File: src/rtl/mips_pkg.sv
// Shared constants for the multicycle MIPS front end:
// opcode values and next-PC source encodings.
package mips_pkg;

    localparam logic [5:0] OP_RTYPE = 6'h00;
    localparam logic [5:0] OP_J     = 6'h02;
    localparam logic [5:0] OP_JAL   = 6'h03;
    localparam logic [5:0] OP_BEQ   = 6'h04;
    localparam logic [5:0] OP_BNE   = 6'h05;
    localparam logic [5:0] OP_ADDI  = 6'h08;
    localparam logic [5:0] OP_ANDI  = 6'h0C;
    localparam logic [5:0] OP_LW    = 6'h23;
    localparam logic [5:0] OP_SW    = 6'h2B;

    typedef enum logic [1:0] {
        PCSRC_ALU    = 2'b00,
        PCSRC_ALUOUT = 2'b01,
        PCSRC_JUMP   = 2'b10,
        PCSRC_RS     = 2'b11
    } pcsrc_e;

endpackage

File: src/rtl/pc_ir_unit_branch_resolve.sv
// Decides whether the PC is loaded this cycle.
// Ports: pc_write, pc_write_condition, zero, opcode -> take.
import mips_pkg::*;

module branch_resolve (
    input  logic       pc_write,
    input  logic       pc_write_condition,
    input  logic       zero,
    input  logic [5:0] opcode,
    output logic       take
);

    logic w_is_bne;

    // bne inverts the zero sense; every other opcode acts as beq
    assign w_is_bne = (opcode == OP_BNE);
    assign take     = pc_write | (pc_write_condition & (zero ^ w_is_bne));

endmodule

File: src/rtl/pc_ir_unit.sv
// PC, IR, MDR and ALUOut registers of the multicycle MIPS datapath,
// with branch resolve, memory address mux, field decode and debug state.
// Inputs: controller strobes (pc_write, pc_write_condition, pcsrc, IorD,
//   IR_write), zero, alu_result, rs_data, mem_rdata.
// Outputs: mem_addr, pc, ir + decoded fields, mdr, alu_out,
//   misalign_err (sticky), instr_count.
import mips_pkg::*;

module pc_ir_unit #(
    parameter int          WIDTH    = 32,
    parameter logic [31:0] RESET_PC = 32'h0000_0000,
    parameter int          CNT_W    = 32
) (
    input  logic             clk,
    input  logic             reset,
    input  logic             pc_write,
    input  logic             pc_write_condition,
    input  logic [1:0]       pcsrc,
    input  logic             IorD,
    input  logic             IR_write,
    input  logic             zero,
    input  logic [WIDTH-1:0] alu_result,
    input  logic [WIDTH-1:0] rs_data,
    input  logic [WIDTH-1:0] mem_rdata,
    output logic [WIDTH-1:0] mem_addr,
    output logic [WIDTH-1:0] pc,
    output logic [WIDTH-1:0] ir,
    output logic [5:0]       opcode,
    output logic [5:0]       funct,
    output logic [4:0]       rs,
    output logic [4:0]       rt,
    output logic [4:0]       rd,
    output logic [WIDTH-1:0] imm_sext,
    output logic [WIDTH-1:0] mdr,
    output logic [WIDTH-1:0] alu_out,
    output logic             misalign_err,
    output logic [CNT_W-1:0] instr_count
);

    logic [WIDTH-1:0] r_pc;
    logic [WIDTH-1:0] r_ir;
    logic [WIDTH-1:0] r_mdr;
    logic [WIDTH-1:0] r_alu_out;
    logic             r_misalign;
    logic [CNT_W-1:0] r_cnt;

    logic             w_take;
    logic [WIDTH-1:0] w_next;
    logic [WIDTH-1:0] w_jump;

    branch_resolve u_branch (
        .pc_write           (pc_write),
        .pc_write_condition (pc_write_condition),
        .zero               (zero),
        .opcode             (r_ir[31:26]),
        .take               (w_take)
    );

    // Jump uses the PC already advanced during fetch
    assign w_jump = {r_pc[WIDTH-1:28], r_ir[25:0], 2'b00};

    always_comb begin
        w_next = alu_result;
        unique case (pcsrc)
            PCSRC_ALU:    w_next = alu_result;
            PCSRC_ALUOUT: w_next = r_alu_out;
            PCSRC_JUMP:   w_next = w_jump;
            PCSRC_RS:     w_next = rs_data;
        endcase
    end

    always_ff @(posedge clk or negedge reset) begin
        if (!reset) begin
            r_pc       <= WIDTH'(RESET_PC);
            r_ir       <= '0;
            r_mdr      <= '0;
            r_alu_out  <= '0;
            r_misalign <= 1'b0;
            r_cnt      <= '0;
        end else begin
            r_alu_out <= alu_result;
            r_mdr     <= mem_rdata;
            if (IR_write) begin
                r_ir  <= mem_rdata;
                r_cnt <= r_cnt + {{(CNT_W-1){1'b0}}, 1'b1};
            end
            if (w_take) begin
                // Low bits are forced to word alignment; a
                // nonzero request is remembered until reset
                r_pc <= {w_next[WIDTH-1:2], 2'b00};
                if (w_next[1:0] != 2'b00)
                    r_misalign <= 1'b1;
            end
        end
    end

    assign mem_addr     = IorD ? r_alu_out : r_pc;
    assign pc           = r_pc;
    assign ir           = r_ir;
    assign opcode       = r_ir[31:26];
    assign rs           = r_ir[25:21];
    assign rt           = r_ir[20:16];
    assign rd           = r_ir[15:11];
    assign funct        = r_ir[5:0];
    assign imm_sext     = {{(WIDTH-16){r_ir[15]}}, r_ir[15:0]};
    assign mdr          = r_mdr;
    assign alu_out      = r_alu_out;
    assign misalign_err = r_misalign;
    assign instr_count  = r_cnt;

endmodule

File: config.mk
export PLATFORM = ihp-sg13g2
export DESIGN_NAME = pc_ir_unit
export DESIGN_NICKNAME = d
export VERILOG_FILES = /design/src/rtl/mips_pkg.sv /design/src/rtl/pc_ir_unit_branch_resolve.sv /design/src/rtl/pc_ir_unit.sv
export SDC_FILE = /design/constraint.sdc
export NUM_CORES = 1
export LEC_CHECK = 0
export BUFFER_PORTS_ARGS = -buffer_cell sg13g2_buf_2
export CORE_MARGIN = 20
export CORE_UTILIZATION = 45
export DETAILED_ROUTE_END_ITERATION = 10
export PLACE_DENSITY = 0.74
export REMOVE_ABC_BUFFERS = 1
export SLEW_MARGIN = 20
export SYNTH_ARGS = -nofsm -noshare
export SYNTH_HDL_FRONTEND = slang
export SYNTH_HIERARCHICAL = 1
export SYNTH_SLANG_ARGS = --single-unit
File: constraint.sdc
create_clock -name clk -period 4 [get_ports clk]
set_input_delay 0 -clock clk [delete_from_list [all_inputs] [get_ports clk]]
set_output_delay 0 -clock clk [all_outputs]
set_load 0.1 [all_outputs]
File: ihp-sg13g2_excerpts/config.mk
# Excerpt of ihp-sg13g2/config.mk
# A value set with ?= is a default, which the design's own settings replace.
export DONT_USE_CELLS += \
sg13g2_lgcp_1 \
sg13g2_sighold \
sg13g2_slgcp_1 \
sg13g2_dfrbp_2
export CORE_MARGIN ?= 17.5
export PLACE_DENSITY ?= 0.65
export MIN_ROUTING_LAYER    ?= Metal2
export MAX_ROUTING_LAYER    ?= Metal5
File: ihp-sg13g2_excerpts/tech.lef
# Excerpt of ihp-sg13g2/lef/sg13g2_tech.lef
LAYER Metal2
  TYPE ROUTING ;
  DIRECTION VERTICAL ;
  PITCH 0.48 ;
  WIDTH 0.20 ;
END Metal2
LAYER Metal3
  TYPE ROUTING ;
  DIRECTION HORIZONTAL ;
  PITCH 0.42 ;
  WIDTH 0.20 ;
END Metal3
LAYER Metal4
  TYPE ROUTING ;
  DIRECTION VERTICAL ;
  PITCH 0.48 ;
  WIDTH 0.20 ;
END Metal4
LAYER Metal5
  TYPE ROUTING ;
  DIRECTION HORIZONTAL ;
  PITCH 0.42 ;
  WIDTH 0.20 ;
END Metal5
# Excerpt of ihp-sg13g2/lef/sg13g2_stdcell.lef
SITE CoreSite
  CLASS CORE ;
  SIZE 0.48 BY 3.78 ;
END CoreSite
File: ihp-sg13g2_excerpts/setRC.tcl
# Excerpt of ihp-sg13g2/setRC.tcl
# Resistance in kohm and capacitance in pF, per um of wire. Final timing uses extracted values instead.
set_layer_rc -layer Metal2 -resistance 2.53519E-03 -capacitance 1.69121E-04
set_layer_rc -layer Metal3 -resistance 1.54329E-03 -capacitance 1.82832E-04
set_layer_rc -layer Metal4 -resistance 6.31424E-04 -capacitance 1.66454E-04
set_layer_rc -layer Metal5 -resistance 6.84051E-04 -capacitance 8.57431E-05
set_wire_rc -signal -resistance 2.07259E-03 -capacitance 1.73072E-04
set_wire_rc -clock -resistance 2.48603E-03 -capacitance 1.44812E-04
File: ihp-sg13g2_excerpts/cells.lib
/* Parts of the Liberty data used for synthesis and timing (excerpt, values as in the source). It
   holds, for a selection of cell families, the type with the most instances after synthesis of run
   1. It also covers part of the worst setup path after synthesis of run 1. Some of that path's arcs
   have their delay table, with only the index points near the path's slews and loads. Where several
   tables fit an arc's edges, the slowest sets its delay; tables that set no delay on this path are
   left out. Other cells, attributes and tables are omitted. */
/* ihp-sg13g2/lib/sg13g2_stdcell_typ_1p20V_25C.lib */
library (sg13g2_stdcell_typ_1p20V_25C) {
  delay_model : table_lookup;
  capacitive_load_unit (1,pf);
  leakage_power_unit : "1pW";
  time_unit : "1ns";
  voltage_unit : "1V";
  nom_temperature : 25;
  nom_voltage : 1.2;
  operating_conditions (sg13g2_stdcell_typ_1p20V_25C) {
    process : 1;
    temperature : 25;
    voltage : 1.2;
  }
  lu_table_template (TIMING_DELAY_7x7ds1) {
    variable_1 : input_net_transition;
    variable_2 : total_output_net_capacitance;
  }
  cell (sg13g2_buf_1) {
    area : 7.2576;
    cell_leakage_power : 110.317;
    pin (X) {
      direction : "output";
      function : "A";
      timing () {
        related_pin : "A";
        timing_sense : positive_unate;
        timing_type : combinational;
        cell_rise (TIMING_DELAY_7x7ds1) {
          index_1 ("0.0186, 0.0966, 0.174, 0.3294, 0.6408");
          index_2 ("0.001, 0.0234, 0.039, 0.0648, 0.108");
          values ( \
            "0.0497009, 0.115315, 0.158891, 0.230819, 0.350969", \
            "0.0829743, 0.149228, 0.192875, 0.26469, 0.385024", \
            "0.103788, 0.170779, 0.214343, 0.286279, 0.406452", \
            "0.132908, 0.202704, 0.246186, 0.317797, 0.437829", \
            "0.172056, 0.249008, 0.292117, 0.363637, 0.483223" \
          );
        }
      }
    }
    pin (A) {
      direction : "input";
      capacitance : 0.00226339;
    }
  }
  cell (sg13g2_dfrbpq_1) {
    area : 48.9888;
    cell_leakage_power : 510.516;
    pin (Q) {
      direction : "output";
      function : "IQ";
      timing () {
        related_pin : "CLK";
        timing_sense : non_unate;
        timing_type : rising_edge;
        cell_rise (TIMING_DELAY_7x7ds1) {
          index_1 ("0.0186, 0.0966");
          index_2 ("0.0648, 0.108");
          values ( \
            "0.336742, 0.456284", \
            "0.374646, 0.494267" \
          );
        }
      }
    }
    pin (CLK) {
      direction : "input";
      capacitance : 0.00276968;
    }
    pin (D) {
      direction : "input";
      capacitance : 0.00141962;
    }
    pin (RESET_B) {
      direction : "input";
      capacitance : 0.00508666;
    }
    ff (IQ,IQN) {
      clear : "RESET_B'";
      clocked_on : "CLK";
      next_state : "D";
    }
  }
  cell (sg13g2_mux2_1) {
    area : 18.144;
    cell_leakage_power : 246.339;
    pin (X) {
      direction : "output";
      function : "(!S*A0)+(S*A1)";
      timing () {
        related_pin : "S";
        timing_sense : negative_unate;
        timing_type : combinational;
        when : "(A0 * !A1)";
        cell_fall (TIMING_DELAY_7x7ds1) {
          index_1 ("0.174, 0.3294, 0.6408");
          index_2 ("0.001, 0.0234");
          values ( \
            "0.193266, 0.259153", \
            "0.223782, 0.289763", \
            "0.268417, 0.334422" \
          );
        }
      }
    }
    pin (A0) {
      direction : "input";
      capacitance : 0.00278055;
    }
    pin (A1) {
      direction : "input";
      capacitance : 0.00288461;
    }
    pin (S) {
      direction : "input";
      capacitance : 0.00505031;
    }
  }
  cell (sg13g2_nand4_1) {
    area : 10.8864;
    pin (Y) {
      direction : "output";
      function : "!(A*B*C*D)";
      timing () {
        related_pin : "B";
        timing_sense : negative_unate;
        timing_type : combinational;
        cell_fall (TIMING_DELAY_7x7ds1) {
          index_1 ("0.0186, 0.0966, 0.174");
          index_2 ("0.001, 0.0234, 0.039");
          values ( \
            "0.0712232, 0.249198, 0.371532", \
            "0.0971045, 0.281225, 0.404159", \
            "0.115536, 0.311595, 0.435433" \
          );
        }
      }
    }
    pin (A) {
      direction : "input";
      capacitance : 0.00287103;
    }
    pin (B) {
      direction : "input";
      capacitance : 0.00301034;
    }
    pin (C) {
      direction : "input";
      capacitance : 0.00302907;
    }
    pin (D) {
      direction : "input";
      capacitance : 0.00299934;
    }
  }
  cell (sg13g2_xnor2_1) {
    area : 14.5152;
    cell_leakage_power : 194.767;
    pin (Y) {
      direction : "output";
      function : "!(A^B)";
    }
    pin (A) {
      direction : "input";
      capacitance : 0.00562179;
    }
    pin (B) {
      direction : "input";
      capacitance : 0.00508831;
    }
  }
}
Use of the excerpt's cells after synthesis of run 1 --
Cells by type:
- dfrbpq_1 | count 159, total area 7789.2 µm²
- mux2_1 | count 92, total area 1669.2 µm²
- buf_1 | count 79, total area 573.4 µm²
- xnor2_1 | count 27, total area 391.9 µm²
- nand4_1 | count 11, total area 119.8 µm²
- other types (23) | count 117, total area 1937.5 µm²
- total | count 485, total area 12481.0 µm²

Cell delays on the worst setup path before layout of run 1 --
No wires, ideal clock.
Start of the path: path kind register to register, launch clock arrival 0.0000 ns
Arc by arc:
- dfrbpq_1 | pins CLK -> Q, edges rise -> rise, input transition 0.0000 ns, fanout 4, load capacitance 0.1078 pF, cell delay 0.4468 ns
- nor2b_2 | pins B_N -> Y, edges rise -> rise, input transition 0.4416 ns, fanout 2, load capacitance 0.0062 pF, cell delay 0.2132 ns
- nand4_1 | pins B -> Y, edges rise -> fall, input transition 0.0898 ns, fanout 1, load capacitance 0.0029 pF, cell delay 0.1101 ns
- nand3b_1 | pins B -> Y, edges fall -> rise, input transition 0.0801 ns, fanout 1, load capacitance 0.0023 pF, cell delay 0.0555 ns
- buf_1 | pins A -> X, edges rise -> rise, input transition 0.0401 ns, fanout 4, load capacitance 0.0101 pF, cell delay 0.0856 ns
- buf_1 | pins A -> X, edges rise -> rise, input transition 0.0515 ns, fanout 10, load capacitance 0.0424 pF, cell delay 0.1827 ns
- buf_1 | pins A -> X, edges rise -> rise, input transition 0.1804 ns, fanout 10, load capacitance 0.0510 pF, cell delay 0.2490 ns
- mux2_1 | pins S -> X, edges rise -> fall, input transition 0.2154 ns, fanout 1, load capacitance 0.0014 pF, cell delay 0.2027 ns
At the end point: data arrival time 1.5456 ns, data required time 3.8739 ns, setup slack 2.3282 ns

==> impl_metrics.py, run 1 <==
metrics = {
    "worst_setup_path": {
        "path_delay_family": "buffers and inverters",
        "worstPathMaxFanout": 8,
        "critPathLaunch": "ir[26]$_DFFE_PN0P_",
        "ff2ff_setup_slack_ns": 1.97,
        "r2r_end": "pc[29]$_DFFE_PN0P_",
        "path_class": "register to register",
        "end_kind": "register",
        "worstPathRequired_ns": 4.25,
        "r2r-start": "ir[26]$_DFFE_PN0P_",
        "path_cells": "nor2b_2, nand4_1, nand3b_1, buf_1, buf_1, buf_1, a22oi_1, o21ai_1, dlygate4sd3_1",
        "slowest_delay_ns": 0.38,
        "crit_top_cell": "buf_1",
        "critPathArrivalTime_ns": 2.27,
        "r2r_cells": 9,
        "startpoint_type": "register",
        "crit_path_top_delay_cell": "dlygate4sd3_1",
        "critPathBufInv": 4,
    },
    "yosys": {
        "syn_avg_cell_area_sq_um": 25.7,
        "synth.area.top_cells": "dfrbpq_1, mux2_1, mux4_1",
        "ys_types": 28,
        "synth_most_common_cell": "dfrbpq_1",
        "synth_ff_type": "dfrbpq_1",
        "syn-instance-count": 485,
        "yosysTopAreaCell": "dfrbpq_1",
        "yosys_warnings": 4,
        "synth_top_area_share_pct": 62.4,
        "syn-cell-area_sq_mm": 0.0125,
        "seq_area_frac_synth_pct": 62.4,
        "synth_common_cells": "dfrbpq_1, mux2_1, buf_1, xnor2_1, mux4_1",
        "synth_seq_cells": 159,
    },
    "hold_path": {
        "whs_path_depth": 4,
        "hold_path.class": "input port to register",
        "hold_start": "IR_write",
        "whs_endpoint": "instr_count[5]$_DFFE_PN0P_",
    },
    "clocking": {
        "cts_tree": "built",
        "cts_setup_buffers": 0,
        "cts_max_level": 5,
        "cts_resized": 0,
        "cts_hold_buffers": 96,
        "clkTransAtPathRegs_ns": 0.03,
        "cts.path.max_buffers": 3,
        "cts_buffers": 49,
        "worstSkewPairLatency_ns": 0.38,
        "clock_sinks": 159,
        "cts_root_buf": "buf_8",
    },
    "detailed_routing": {
        "ant_nets": 0,
        "vias": 5712,
        "drt_wl_total_microns": 37800,
        "drtIter0Drc": 276,
        "vias_per_cell": 5.98,
        "dr.pass1.iters": 4,
        "post_drt_wl_per_cell_microns": 39.5,
        "route.detailed.drc": 0,
    },
    "timing": {
        "rsz0062_at_grt": "false",
        "finClkSkew_ns": 0.0117,
        "relSlewSlack_pct": 82.9,
        "tightestPinTransition_ns": 0.428,
        "drv_fanout": 1,
        "layout_min_cycle_time_ns": 2.03,
        "setup_viol": 0,
        "final_hold_viol_count": 0,
        "tns_ns": 0,
        "fmax_mhz": 494,
        "slew_violations": 0,
        "finalCritPeriodShare_pct": 50.6,
    },
    "cells_and_area": {
        "antenna_cells": 0,
        "layout-drive-gt1-share_pct": 42.9,
        "post-route-util_pct": 68.5,
        "final_area_sq_mm": 0.0185,
        "area_growth_pct": 48.2,
        "instances_no_fill": 955,
        "final_nets": 1061,
    },
    "run": {
        "max_cap_violations": 0,
    },
    "power_and_ir_drop": {
        "p_leak_nw": 735,
        "power_mw": 5.51,
        "power_density_mw_per_mm2": 298,
        "irDropWorstVdd_uv": 2800,
    },
    "floorplanning": {
        "initial_core_util_pct": 46.2,
        "rows": 43,
        "io_pins": 357,
        "die_h_microns": 207,
        "core_sq_mm": 0.0270,
        "tapCellCount": 0,
        "design.die.area_sq_mm": 0.0427,
        "die_w_microns": 207,
    },
    "place": {
        "io_buffers": 354,
        "globalplace.congestion": 0.607,
        "dpl_cell_area_sq_mm": 0.0154,
        "hpwl_microns": 27100,
        "placedCellCount": 808,
    },
    "status": {
        "failed_checks": "max-fanout violations",
        "status": "finished, violations left",
    },
    "global_route": {
        "grt_use_total_pct": 11.4,
        "antenna_found_initial": 0,
        "grt_max_degree": 17,
        "grt_pass1_wl_microns": 53100,
        "overflow": 0,
        "grt_pass1_vias": 6102,
    },
}
-- state kept, by name, summed over array words and instances, names as in the netlist --
signal and cells:
instr_count 32, ir 32, alu_out 32, misalign_err 1, mdr 32, pc 30
-- layer usage --
| layer | part of all wire, % | track usage [%] | up-vias | wire length [microns] |
|---|---|---|---|---|
| Metal1 | - | - | 2769 | - |
| Metal2 | 53 | 28.8 | 2819 | 19900 |
| Metal3 | 44 | 17.7 | 124 | 16800 |
| Metal4 | 2.8 | 0.631 | 0 | 1060 |
| Metal5 | 0 | 0 | - | 0 |
-- final cells by class --
type / instances / area (sq um)
clock buffers: 49 / 1500
clock inverters: 1 / 5.44
fillers: 1073 / 8500
inverters: 5 / 27.2
multi-input cells: 236 / 3980
flip-flops and latches: 159 / 7790
tie cells: 2 / 14.5
repair buffers: 503 / 5170
-- how the worst max path moves through the flow --
stage	cells past startpoint	to
2_1_floorplan	2	pc[17]$_DFFE_PN0P_
3_3_place_gp	7	pc[3]$_DFFE_PN0P_
3_5_place_dp	7	pc[16]$_DFFE_PN0P_
4_1_cts	9	pc[29]$_DFFE_PN0P_
5_1_grt	9	pc[29]$_DFFE_PN0P_
6_report	9	pc[29]$_DFFE_PN0P_
-- worst min-delay path, stage by stage --
cell     delay [ns]
buf_2          0.08
nand4_1        0.14
nor3_2         0.08
xor2_1         0.05
-- cell usage in the layout, fill, tap and decap left out, types with 8 or more instances in the layout --
master / synthesis / final
a22oi_1: 8 / 8
and2_1: 8 / 8
buf_1: 79 / 52
buf_16: 1 / 16
buf_2: 2 / 354
buf_8: 1 / 33
dfrbpq_1: 159 / 159
dlygate4sd3_1: 0 / 97
mux2_1: 92 / 92
mux4_1: 26 / 26
nand2_1: 12 / 12
nand3_1: 14 / 14
nand4_1: 11 / 11
xnor2_1: 27 / 27
-- cell families after synthesis --
group	after synthesis	synth area share, %
flip-flops	159	62.4
XOR/XNOR	32	3.72
other	1	0.0581
buffers and inverters	89	5.63
AO/OA/AOI/OAI	17	1.35
AND/OR/NAND/NOR	69	5.52
multiplexers	118	21.3
-- through the flow --
stage                     hold slack (ns)  setup WS, ns
after global routing               0.0261          1.82
after global placement             0.0976          2.43
after CTS                         0.00176          1.94
final                              0.0177          1.97
after detailed placement           0.0975          2.32
after floorplan                    0.0322         -2.73
-- where the power goes --
part	total (mW)	internal, mW	switching [mW]
clock	1.71	1.19	0.522
combinational	1.41	0.336	1.07
sequential	2.39	2.29	0.0993
(Power assumes the default switching activity.)
==> inputs of run 2 (changes only) <==
ABC_AREA = 1   (was not set)
clock period = 1.92 ns   (was 4 ns; I/O delays follow)
==> impl_metrics.py, run 2 <==
metrics = {
    "clocking": {
        "clock_sinks": 159,
        "worstSkewPairLatency_ns": 0.37,
        "cts_tree": "built",
        "clkTransAtPathRegs_ns": 0.02,
        "cts_max_level": 5,
        "cts_root_buf": "buf_8",
        "cts_buffers": 49,
        "cts.path.max_buffers": 3,
    },
    "worst_setup_path": {
        "r2r_end": "instr_count[29]$_DFFE_PN0P_",
        "r2r-start": "instr_count[0]$_DFFE_PN0P_",
        "r2r_cells": 12,
        "path_class": "register to register",
        "critPathLaunch": "instr_count[0]$_DFFE_PN0P_",
        "startpoint_type": "register",
        "end_kind": "register",
        "critPathArrivalTime_ns": 2.22,
        "worstPathMaxFanout": 4,
        "critPathCapture": "instr_count[29]$_DFFE_PN0P_",
        "worstPathRequired_ns": 2.17,
        "ff2ff_setup_slack_ns": -0.05,
    },
    "status": {
        "status": "finished, violations left",
        "failed_checks": "max-fanout violations, negative setup slack",
    },
    "floorplanning": {
        "die_w_microns": 204,
        "core_sq_mm": 0.0260,
        "tapCellCount": 0,
        "initial_core_util_pct": 46.6,
        "die_h_microns": 204,
        "io_pins": 357,
        "rows": 42,
        "design.die.area_sq_mm": 0.0416,
    },
    "cells_and_area": {
        "final_nets": 1210,
        "layout_common_cells": "buf_2, dfrbpq_1, dlygate4sd3_1",
        "area_growth_pct": 52.3,
        "layout-drive-gt1-share_pct": 39.4,
        "final_common_cell": "buf_2",
        "final_area_sq_mm": 0.0184,
        "post-route-util_pct": 70.9,
        "antenna_cells": 0,
    },
    "timing": {
        "tightestPinTransition_ns": 0.474,
        "finClkSkew_ns": 0.00509,
        "finalCritPeriodShare_pct": 103,
        "fmax_mhz": 506,
        "postLayoutSetupSlackWorst_ns": -0.0549,
        "final_hold_viol_count": 0,
        "rsz0062_at_grt": "true",
        "drv_fanout": 1,
        "setup_viol": 2,
        "tns_ns": -0.0859,
        "layout_min_cycle_time_ns": 1.97,
        "slew_violations": 0,
        "relSlewSlack_pct": 81.1,
        "holdWs_ns": 0.0374,
    },
    "global_route": {
        "overflow": 0,
        "grt_use_total_pct": 12.3,
        "gr-usage-metal3_pct": 19.7,
        "grt_busiest_layer": "Metal2",
        "antenna_found_initial": 0,
        "grt_util_metal4_pct": 0.296,
        "grt_max_degree": 17,
        "grt_use_metal2_pct": 30.2,
        "grt_pass1_vias": 6793,
        "grt_pass1_wl_microns": 56600,
    },
    "yosys": {
        "synth_top_area_share_pct": 64.4,
        "yosys_warnings": 4,
        "syn-instance-count": 607,
        "synth_common_cells": "dfrbpq_1, buf_1, nand2_1, inv_1",
        "synth.area.top_cells": "dfrbpq_1, buf_1, mux2_1",
        "synth_ff_type": "dfrbpq_1",
        "synth_most_common_cell": "dfrbpq_1",
        "syn_avg_cell_area_sq_um": 19.9,
        "seq_area_frac_synth_pct": 64.4,
        "syn-cell-area_sq_mm": 0.0121,
        "ys_types": 26,
        "synth_seq_cells": 159,
        "yosysTopAreaCell": "dfrbpq_1",
    },
    "detailed_routing": {
        "drt_wl_total_microns": 40000,
        "route.detailed.drc": 0,
        "vias_per_cell": 6.02,
        "post_drt_wl_per_cell_microns": 36.3,
        "ant_nets": 0,
        "dr.pass1.iters": 5,
        "drtIter0Drc": 552,
        "vias": 6646,
    },
    "hold_path": {
        "hold_path.class": "input port to register",
    },
    "power_and_ir_drop": {
        "p_leak_nw": 667,
        "irDropWorstVdd_uv": 8580,
        "power_density_mw_per_mm2": 612,
    },
    "place": {
        "dp_slack_ns": 0.0764,
        "dpl_cell_area_sq_mm": 0.0152,
        "io_buffers": 354,
        "hpwl_microns": 27800,
        "globalplace.congestion": 0.634,
    },
    "run": {
        "max_cap_violations": 0,
    },
}
run 2: cell families after synthesis:
kind of cell    count (synthesis)  synth area share, %
compound gates                141                 12.3
mux                            32                 4.80
simple gates                  114                 8.13
other cells                     1               0.0600
buf+inv                       138                 7.72
xor+xnor                       22                 2.64
flops                         159                 64.4
run 2: critical path, stage by stage (launching register included):
cell and delay [ns]:
dfrbpq_2 0.18, nand2_2 0.07, nor2b_2 0.09, nand3_1 0.15, nor3_2 0.12, nand4_1 0.16, nor3_2 0.14, nand4_1 0.17
nor3_2 0.19, nand3_1 0.23, nor3_2 0.19, nand3_1 0.11, nand2_1 0.05
run 2: repair_timing:
| action | in CTS | in global routing |
|---|---|---|
| setup buffers | 0 | 11 |
| hold endpoints to repair | 132 | 0 |
| hold buffers | 99 | 0 |
| resized for setup | 0 | 13 |
| endpoints found under the setup margin | 0 | 5 |
run 2: routing by layer:
layer   wire [microns]  vias up  share of wire, %
Metal5             110        -              0.27
Metal4            1610        7               4.0
Metal3           18100      288                45
Metal2           20200     3198                50
Metal1               -     3153                 -
run 2: cell type report:
cell class	count	area [sq um]
timing repair buffer	536	5450
fill	1043	7560
clock buffer	49	1500
clock inverter	1	5.44
inverter	48	267
tie	2	14.5
multi-input combinational	309	3380
sequential	159	7800
run 2: worst min path at each step:
stage / depth (start not counted) / start / end
finish: 6 / pc_write / pc[26]$_DFFE_PN0P_
global route: 4 / pcsrc[1] / pc[2]$_DFFE_PN0P_
detailed placement: 1 / mem_rdata[2] / mdr[2]$_DFF_PN0_
CTS: 4 / pcsrc[1] / pc[3]$_DFFE_PN0P_
floorplan: 0 / alu_result[0] / alu_out[0]$_DFF_PN0_
global placement: 1 / mem_rdata[27] / mdr[27]$_DFF_PN0_
run 2: per-stage QoR:
step	std cells	total power [mW]
2_1_floorplan	518	6.84
3_3_place_gp	944	7.50
3_5_place_dp	944	7.51
4_1_cts	1093	11.2
5_1_grt	1104	11.6
6_report	1104	11.3
run 2: power by group:
part / switching, mW / internal, mW
Clock: 1.12 / 2.47
Sequential: 0.158 / 4.76
Combinational: 2.17 / 0.599
